==> config.mk <==
export PLATFORM = ihp-sg13g2
export DESIGN_NAME = port_serial_tx
export DESIGN_NICKNAME = d
export VERILOG_FILES = /design/src/rtl/port_serial_tx.sv
export SDC_FILE = /design/constraint.sdc
export NUM_CORES = 1
export LEC_CHECK = 0
export BUFFER_PORTS_ARGS = -buffer_cell sg13g2_buf_2
export CAP_MARGIN = 0
export CELL_PAD_IN_SITES_DETAIL_PLACEMENT = 0
export CELL_PAD_IN_SITES_GLOBAL_PLACEMENT = 1
export CORE_ASPECT_RATIO = 1.75
export CORE_UTILIZATION = 42
export CTS_CLUSTER_SIZE = 6
export DETAILED_ROUTE_END_ITERATION = 10
export PLACE_DENSITY = 0.78
export SLEW_MARGIN = 15
export SYNTH_ARGS = -nofsm -noshare
export SYNTH_HDL_FRONTEND = slang
export SYNTH_SLANG_ARGS = --single-unit
==> constraint.sdc <==
create_clock -name clk -period 1.1 [get_ports clk]
set_clock_uncertainty 0.1 [all_clocks]
set_input_delay 0.22 -clock clk [delete_from_list [all_inputs] [get_ports clk]]
set_output_delay 0.22 -clock clk [all_outputs]
set_load 0.01 [all_outputs]
==> src/rtl/port_serial_tx.sv <==
// Port-bus serial transmitter: CPU writes bytes to DATA, they queue in a FIFO and
// leave on tx as 8N1 frames. STATUS/CONTROL expose FIFO state and a transmit enable.
module port_serial_tx #(
  parameter int unsigned          WORD_SIZE  = 16,
  parameter logic [WORD_SIZE-1:0] BASE_ADDR  = 'h10,
  parameter int unsigned          FIFO_DEPTH = 4,
  parameter int unsigned          BIT_CYCLES = 4
) (
  input  logic                 clk,
  input  logic                 do_reset_n,
  input  logic [WORD_SIZE-1:0] portaddr,
  input  logic [WORD_SIZE-1:0] portval,
  input  logic                 portget,
  input  logic                 portset,
  output logic [WORD_SIZE-1:0] portout,
  output logic                 tx
);

  localparam int unsigned CNT_W = $clog2(FIFO_DEPTH) + 1;
  localparam int unsigned PTR_W = $clog2(FIFO_DEPTH);
  localparam int unsigned CYC_W = (BIT_CYCLES > 1) ? $clog2(BIT_CYCLES) : 1;

  localparam logic [CYC_W-1:0]     CycLast  = CYC_W'(BIT_CYCLES - 1);
  localparam logic [CNT_W-1:0]     CntFull  = CNT_W'(FIFO_DEPTH);
  localparam logic [WORD_SIZE-1:0] AddrData = BASE_ADDR;
  localparam logic [WORD_SIZE-1:0] AddrStat = BASE_ADDR + WORD_SIZE'(1);
  localparam logic [WORD_SIZE-1:0] AddrCtrl = BASE_ADDR + WORD_SIZE'(2);

  typedef enum logic [1:0] {StIdle, StStart, StData, StStop} state_e;

  // Register state
  state_e           state_q, state_d;
  logic [CNT_W-1:0] count_q, count_d;
  logic [PTR_W-1:0] wr_ptr_q, wr_ptr_d;
  logic [PTR_W-1:0] rd_ptr_q, rd_ptr_d;
  logic [CYC_W-1:0] cyc_q, cyc_d;
  logic [2:0]       bit_q, bit_d;
  logic [7:0]       shift_q, shift_d;
  logic             tx_q, tx_d;
  logic             overflow_q, overflow_d;
  logic             enable_q, enable_d;
  logic [7:0]       mem_q [FIFO_DEPTH];

  // Decode and handshake
  logic hit_data, hit_stat, hit_ctrl;
  logic full, empty, busy;
  logic wr_data, push, pop;
  logic [WORD_SIZE-1:0] status;

  // Only the low byte of a DATA write is stored.
  logic unused_portval;
  assign unused_portval = ^portval[WORD_SIZE-1:8];

  assign hit_data = (portaddr == AddrData);
  assign hit_stat = (portaddr == AddrStat);
  assign hit_ctrl = (portaddr == AddrCtrl);

  assign full  = (count_q == CntFull);
  assign empty = (count_q == '0);
  assign busy  = (state_q != StIdle);

  // Full/empty are pre-edge, so a push on full drops even if a pop lands on the same edge.
  assign wr_data = portset & hit_data;
  assign push    = wr_data & ~full;
  assign pop     = (state_q == StIdle) & enable_q & ~empty;

  always_comb begin
    count_d    = count_q;
    wr_ptr_d   = wr_ptr_q;
    rd_ptr_d   = rd_ptr_q;
    overflow_d = overflow_q;
    enable_d   = enable_q;

    if (push) begin
      wr_ptr_d = wr_ptr_q + PTR_W'(1);
    end
    if (pop) begin
      rd_ptr_d = rd_ptr_q + PTR_W'(1);
    end

    unique case ({push, pop})
      2'b10:   count_d = count_q + CNT_W'(1);
      2'b01:   count_d = count_q - CNT_W'(1);
      default: count_d = count_q;
    endcase

    if (wr_data && full) begin
      overflow_d = 1'b1;
    end
    if (portset && hit_stat && portval[3]) begin
      overflow_d = 1'b0;
    end
    if (portset && hit_ctrl) begin
      enable_d = portval[0];
    end
  end

  always_comb begin
    state_d = state_q;
    cyc_d   = cyc_q;
    bit_d   = bit_q;
    shift_d = shift_q;

    unique case (state_q)
      StIdle: begin
        if (pop) begin
          state_d = StStart;
          shift_d = mem_q[rd_ptr_q];
          cyc_d   = '0;
          bit_d   = '0;
        end
      end
      StStart: begin
        if (cyc_q == CycLast) begin
          state_d = StData;
          cyc_d   = '0;
          bit_d   = '0;
        end else begin
          cyc_d = cyc_q + CYC_W'(1);
        end
      end
      StData: begin
        if (cyc_q == CycLast) begin
          cyc_d = '0;
          if (bit_q == 3'd7) begin
            state_d = StStop;
          end else begin
            bit_d   = bit_q + 3'd1;
            shift_d = {1'b0, shift_q[7:1]};
          end
        end else begin
          cyc_d = cyc_q + CYC_W'(1);
        end
      end
      StStop: begin
        if (cyc_q == CycLast) begin
          state_d = StIdle;
          cyc_d   = '0;
        end else begin
          cyc_d = cyc_q + CYC_W'(1);
        end
      end
      default: state_d = StIdle;
    endcase

    // tx is registered, so derive it from the state being entered.
    unique case (state_d)
      StIdle:  tx_d = 1'b1;
      StStart: tx_d = 1'b0;
      StData:  tx_d = shift_d[0];
      StStop:  tx_d = 1'b1;
      default: tx_d = 1'b1;
    endcase
  end

  always_ff @(posedge clk or negedge do_reset_n) begin
    if (!do_reset_n) begin
      state_q    <= StIdle;
      count_q    <= '0;
      wr_ptr_q   <= '0;
      rd_ptr_q   <= '0;
      cyc_q      <= '0;
      bit_q      <= '0;
      shift_q    <= '0;
      tx_q       <= 1'b1;
      overflow_q <= 1'b0;
      enable_q   <= 1'b1;
    end else begin
      state_q    <= state_d;
      count_q    <= count_d;
      wr_ptr_q   <= wr_ptr_d;
      rd_ptr_q   <= rd_ptr_d;
      cyc_q      <= cyc_d;
      bit_q      <= bit_d;
      shift_q    <= shift_d;
      tx_q       <= tx_d;
      overflow_q <= overflow_d;
      enable_q   <= enable_d;
    end
  end

  // Storage needs no reset: the count alone decides which entries are live.
  always_ff @(posedge clk) begin
    if (push) begin
      mem_q[wr_ptr_q] <= portval[7:0];
    end
  end

  always_comb begin
    status              = '0;
    status[0]           = full;
    status[1]           = empty;
    status[2]           = busy;
    status[3]           = overflow_q;
    status[4]           = enable_q;
    status[8 +: CNT_W]  = count_q;
  end

  // Undriven reads return 0 so several responders can be ORed onto one bus.
  always_comb begin
    portout = '0;
    if (portget) begin
      if (hit_stat) begin
        portout = status;
      end else if (hit_ctrl) begin
        portout = {{(WORD_SIZE-1){1'b0}}, enable_q};
      end
    end
  end

  assign tx = tx_q;

endmodule
# Yosys cells after proc, flatten, opt, wreduce, memory -nomap -nowiden
# Memories as Yosys holds them, arrays and structs flattened.
# Cells that the tools add are included.
dict set report totals {
  reg_bits 25
  mem_bits_rw 32
  word_cells 85
  n_memories 1
}
# memory words word_bits rd rd_ports_with_merged_regs write_ports line_no
set mem_list {}
lappend mem_list {mem_q 4 8 1 0 1 42} ;# logic [7:0] mem_q [FIFO_DEPTH];
dict set report op_classes {
  n_addsub 6
  n_eq_ne 18
  muxes 27
  n_bitwise 6
  reduce_logical 16
}
# cell n
set ops {}
lappend ops {{$eq A16 B5 Y1 const B} 3}
lappend ops {{$mux W8} 3}
lappend ops {{$mux W11} 2}
lappend ops {{$pmux W8 S2} 1}
lappend ops {{$mux W2} 7}
lappend ops {{$eq A2 B2 Y1 const B} 6}
lappend ops {{$mux W3} 4}
lappend ops {{$pmux W3 S3} 1}
lappend ops {{$ne A2 B2 Y1 const B} 4}
lappend ops {{$pmux W2 S4} 1}
lappend ops {{$reduce_bool A2 Y1} 4}
lappend ops {{$add A2 B1 Y2 const B} 3}
lappend ops {{$add A3 B1 Y3 const B} 2}
lappend ops {{$eq A2 B1 Y1 const B} 3}
lappend ops {{$eq A3 B3 Y1 const B} 2}
lappend ops {{$pmux W3 S2} 1}
lappend ops {{$mux W1} 5}
lappend ops {{$reduce_and A5 Y1} 1}
lappend ops {{$and A1 B1 Y1} 4}
lappend ops {{$logic_and A1 B1 Y1} 4}
lappend ops {{$logic_not A2 Y1} 2}
lappend ops {{$pmux W2 S2} 1}
lappend ops {{$reduce_and A4 Y1} 1}
lappend ops {{$logic_not A3 Y1} 1}
lappend ops {{other kinds (6)} 7}

# Logic depth before layout (Yosys ltp)
dict set report depth {
  ltp_word 8
  depth_mapped 7
  depth_no_buf 5
}

# Worst setup path before layout
# No wires, ideal clock.
dict set report synth_timing {
  path_type {input to register}
  from {in portaddr[3]}
  to {reg count_q[2]}
  setup_ns 0.138
  t_arrival_ns 0.989
  slack_ns -0.127
  path_stages 6
  path_buffers 1
  cell_sequence {nor4_2 and4_2 buf_8 and3_2 nand2_1 a221oi_1}
}
dict set report synth_between {
  elab_chain_cells 5
}
# item line_no
set synth_lines {}
lappend synth_lines {{start, declared} 11} ;# input logic [WORD_SIZE-1:0] portaddr,
lappend synth_lines {{$eq A16 B5 Y1 (*)} 54} ;# assign hit_data = (portaddr == AddrData);
lappend synth_lines {{$and A1 B1 Y1 (*)} 63} ;# assign wr_data = portset & hit_data;
lappend synth_lines {{$and A1 B1 Y1 (*)} 64} ;# assign push = wr_data & ~full;
lappend synth_lines {{$eq A2 B1 Y1 or $eq A2 B2 Y1 (tied branches)} 81} ;# unique case ({push, pop})
lappend synth_lines {{$pmux W3 S2 or $reduce_bool A2 Y1 (tied branches)} -}
lappend synth_lines {{end signal, assigned} 170} ;# count_q <= count_d;
lappend synth_lines {{end, declared} 33} ;# logic [CNT_W-1:0] count_q, count_d;
# Mark *: on every way between the ends. The rest lies on a longest branch, timed or not.
# A chain may end at the register's enable or synchronous reset.

# Final worst setup path
dict set report layout_timing {
  from {in portaddr[13]}
  to {out portout[0]}
}
dict set report layout_between {
  elab_chain_cells 4
}
# item line_no
set layout_lines {}
lappend layout_lines {{$eq A16 B5 Y1} 56} ;# assign hit_ctrl = (portaddr == AddrCtrl);
lappend layout_lines {{$mux W1} 205} ;# end else if (hit_ctrl) begin
lappend layout_lines {{$mux W11 (*)} 203} ;# if (hit_stat) begin
lappend layout_lines {{$mux W11 (*)} 202} ;# if (portget) begin
lappend layout_lines {{end, declared} 15} ;# output logic [WORD_SIZE-1:0] portout,
# Marked as above.

==> qor.yml <==
yosys:
  synthSimpleGateAreaFrac: 0.1559
  synthMuxAreaShare: 0.1661
  post_synth.cell_area_avg_um2: 20.78
  synth_xor_area_frac: 0.02272
  ys_ff_latch: 57
  synth_compound_area_frac: 0.05955
  yosysWarnings: 1
  netlist_area_mm2: 0.005111
  synth_comb_area_leader: "multiplexers"
  synth_seq_area_share: 0.5464
  ys_types: 32
  synthCells: 246
timing:
  hold_slack_ns: 0.04106
  rsz0062_at_grt: "true"
  fanout_violations: 1
  setup_viol: 50
  worst_pin_slew_ns: 0.1872
  period_needed_ns: 1.358
  fmaxAchievable_mhz: 736.1
  hold_viol: 0
  setup_tns_ns: -4.388
  maxSlewViolCount: 0
  slew_headroom: 0.9253
  fin_crit_sh: 1.235
  worst_slack_ns: -0.2585
final_layout:
  antennaDiodeCount: 0
  design_area_mm2: 0.007123
  finalNonFillerCells: 387
  post-route-util: 0.5972
  areaGrowthSynthToFinish_pct: 39.37
  fin_nets: 418
  register_area_mm2: 0.002803
  multi_input_area_mm2: 0.002121
  nFillCells: 604
  drive_gt1_frac: 0.2687
die:
  core_region_area_mm2: 0.01193
  rows: 38
  die_h_um: 180.9
  num_io_pins: 53
  nWellTaps: 0
  start_util: 0.4285
  dieArea_mm2: 0.02142
  die_x_um: 118.4
worst_setup_path:
  cp.arrival_ns: 1.04
  cp-end-kind: "primary output"
  critical_path_class: "input pin to primary output"
  cp.required_ns: 0.78
  cp_max_fo: 6
  path_buf_inv: 4
  cp_top_family: "simple AND/OR/NAND/NOR gates"
  start_kind: "input pin"
  max_stage_delay_ns: 0.24
  slowest_stage: "and4_2"
  cp_cell_sequence: "buf_16 -> nor4_2 -> and4_2 -> buf_1 -> buf_8 -> nand2_1 -> nor2_2 -> buf_2"
routing:
  totalWireLength_um: 9027
  via_count: 2091
  wl_per_cell_um: 23.33
  wl_metal4_um: 181
  ant_nets: 0
  wl_metal3_um: 3249
  drc_errors: 0
  vias_per_cell: 5.403
  drtIter0Drc: 113
  wirelength_metal2_um: 5592
  firstDrtPassIters: 4
clock_tree:
  clk_latency_ns: 0.29
  cts_tree: "done"
  cts.sinks: 57
  clock_path_buffers: 2
  numCtsBuffers: 17
  cts_root_buf: "buf_8"
  htree_num_levels: 4
  clk_pin_slew_ns: 0.03
run_status:
  violations: "max-fanout violations, negative setup slack"
  outcome: "finished with violations"
hold_path:
  hold_class: "input pin to flop"
power:
  total_power_mw: 7.670
  pwr_density_cell_mw_per_mm2: 1077
  vdd_ir_drop_max_mv: 8.844
  leakage_nw: 357.9
placed_design:
  place.gp.congestion: 0.4526
  place_ws_ns: -0.3415
  placedInstanceArea_mm2: 0.006015
  dp.cells: 350
  port_buffers: 36
  hpwlAfterDp_um: 6817
grt:
  groute.usage.overall: 0.06239
  grt_overflow: 0
  grt_pass1_wl_um: 14420
  grt_pass1_vias: 2191
  antenna_found_initial: 0
  grt_max_degree: 17
run:
  drv_cap: 0
[synthesized netlist by cell type]
cell type	n	area (um2)
dfrbpq_1	57	2792
buf_4	3	43.55
mux2_1	30	544.3
nand2b_1	5	45.36
a21oi_1	3	27.22
or3_1	2	25.40
inv_1	9	48.99
buf_8	1	23.59
tielo	1	7.258
tiehi	1	7.258
a22oi_1	12	130.2
a221oi_1	3	43.55
nor3_1	1	9.072
nand3_1	9	81.65
nor4_2	4	87.09
and3_2	1	12.70
xnor2_1	8	116.1
a21o_1	1	12.70
and4_2	1	16.33
nor3_2	2	32.66
nor4_1	1	10.89
nand2_1	27	196.0
buf_1	13	94.35
or4_1	1	14.52
o21ai_1	10	90.72
and2_1	6	54.43
buf_2	3	27.22
nand4_1	4	43.55
mux4_1	8	304.8
nor2_1	9	65.32
nor2b_1	7	63.50
and3_1	3	38.10
[sequential cells by signal (all words and copies together) (netlist names)]
name	flops
mem_q	32
wr_ptr_q	2
overflow_q	1
rd_ptr_q	2
shift_q	8
count_q	3
tx	1
state_q	2
cyc_q	2
bit_q	3
enable_q	1
[repair_timing]
item / 4_1_cts / 5_1_grt
cloned: 0 / 0
pin swaps: 8 / 28
setup buffers: 3 / 10
endpoints found under the hold margin: 1 / 0
setup endpoints to repair: 21 / 58
hold buffers: 1 / 0
gates resized for setup: 7 / 31
[final cells by class]
type | count | area share
timing repair buffer | 99 | 0.1505
tie | 40 | 0.04075
multi-input combinational | 158 | 0.2978
sequential | 57 | 0.3935
clock buffer | 17 | 0.1052
clock inverter | 7 | 0.005349
inverter | 9 | 0.006877
[cell usage in the layout (no fill, tap or decap)]
master	Yosys	final
dfrbpq_1	57	51
buf_2	3	40
buf_1	13	39
tiehi	1	32
mux2_1	30	30
nand2_1	27	21
buf_16	0	18
inv_1	9	16
a22oi_1	12	12
o21ai_1	10	10
nand3_1	9	9
buf_8	1	9
buf_4	3	9
mux4_1	8	8
xnor2_1	8	8
tielo	1	8
nor2_1	9	6
nand2_2	0	6
nor2b_1	7	6
and2_1	6	6
dfrbpq_2	0	6
nand2b_1	5	5
nor4_2	4	5
nand4_1	4	4
a221oi_1	3	3
nor2_2	0	3
nor3_2	2	2
and3_2	1	2
and3_1	3	2
a21oi_1	3	2
or4_1	1	1
a21oi_2	0	1
and4_2	1	1
or3_2	0	1
nor3_1	1	1
a21o_1	1	1
or3_1	2	1
nor2b_2	0	1
dlygate4sd3_1	0	1
[logic make-up (layout without fill, tap and decap cells)]
kind of cell    count (synthesis)  in the layout
simple gates                   83             83
flops                          57             57
mux                            38             38
compound gates                 29             29
buf+inv                        29            132
xor+xnor                        8              8
other cells                     2             40
[power by group]
part / total (mW) / internal, mW / switching, mW
clock: 2.95 / 2.19 / 0.767
sequential: 3.27 / 3.13 / 0.139
combinational: 1.44 / 0.861 / 0.581
total: 7.67 / 6.18 / 1.49
[path summary, 6_finish.rpt]
check                              end  cells past startpoint  slack [ns]         start
min reg2reg                mem_q[1][0]                      2        0.18   mem_q[1][0]
max in group asynchronous     bit_q[1]                      2        0.60    do_reset_n
max reg2reg                mem_q[3][0]                      8       -0.05    count_q[2]
min in group asynchronous  wr_ptr_q[1]                      1        0.10    do_reset_n
min                        mem_q[1][1]                      2        0.04    portval[1]
max                         portout[0]                      8       -0.26  portaddr[13]
[routing by layer]
layer   GRT usage  part of all wire
Metal4   0.001294             0.020
Metal3    0.08184              0.36
Metal2     0.1775              0.62
Metal5          0           0.00044
Note: power is estimated with default switching activity, not from simulation.
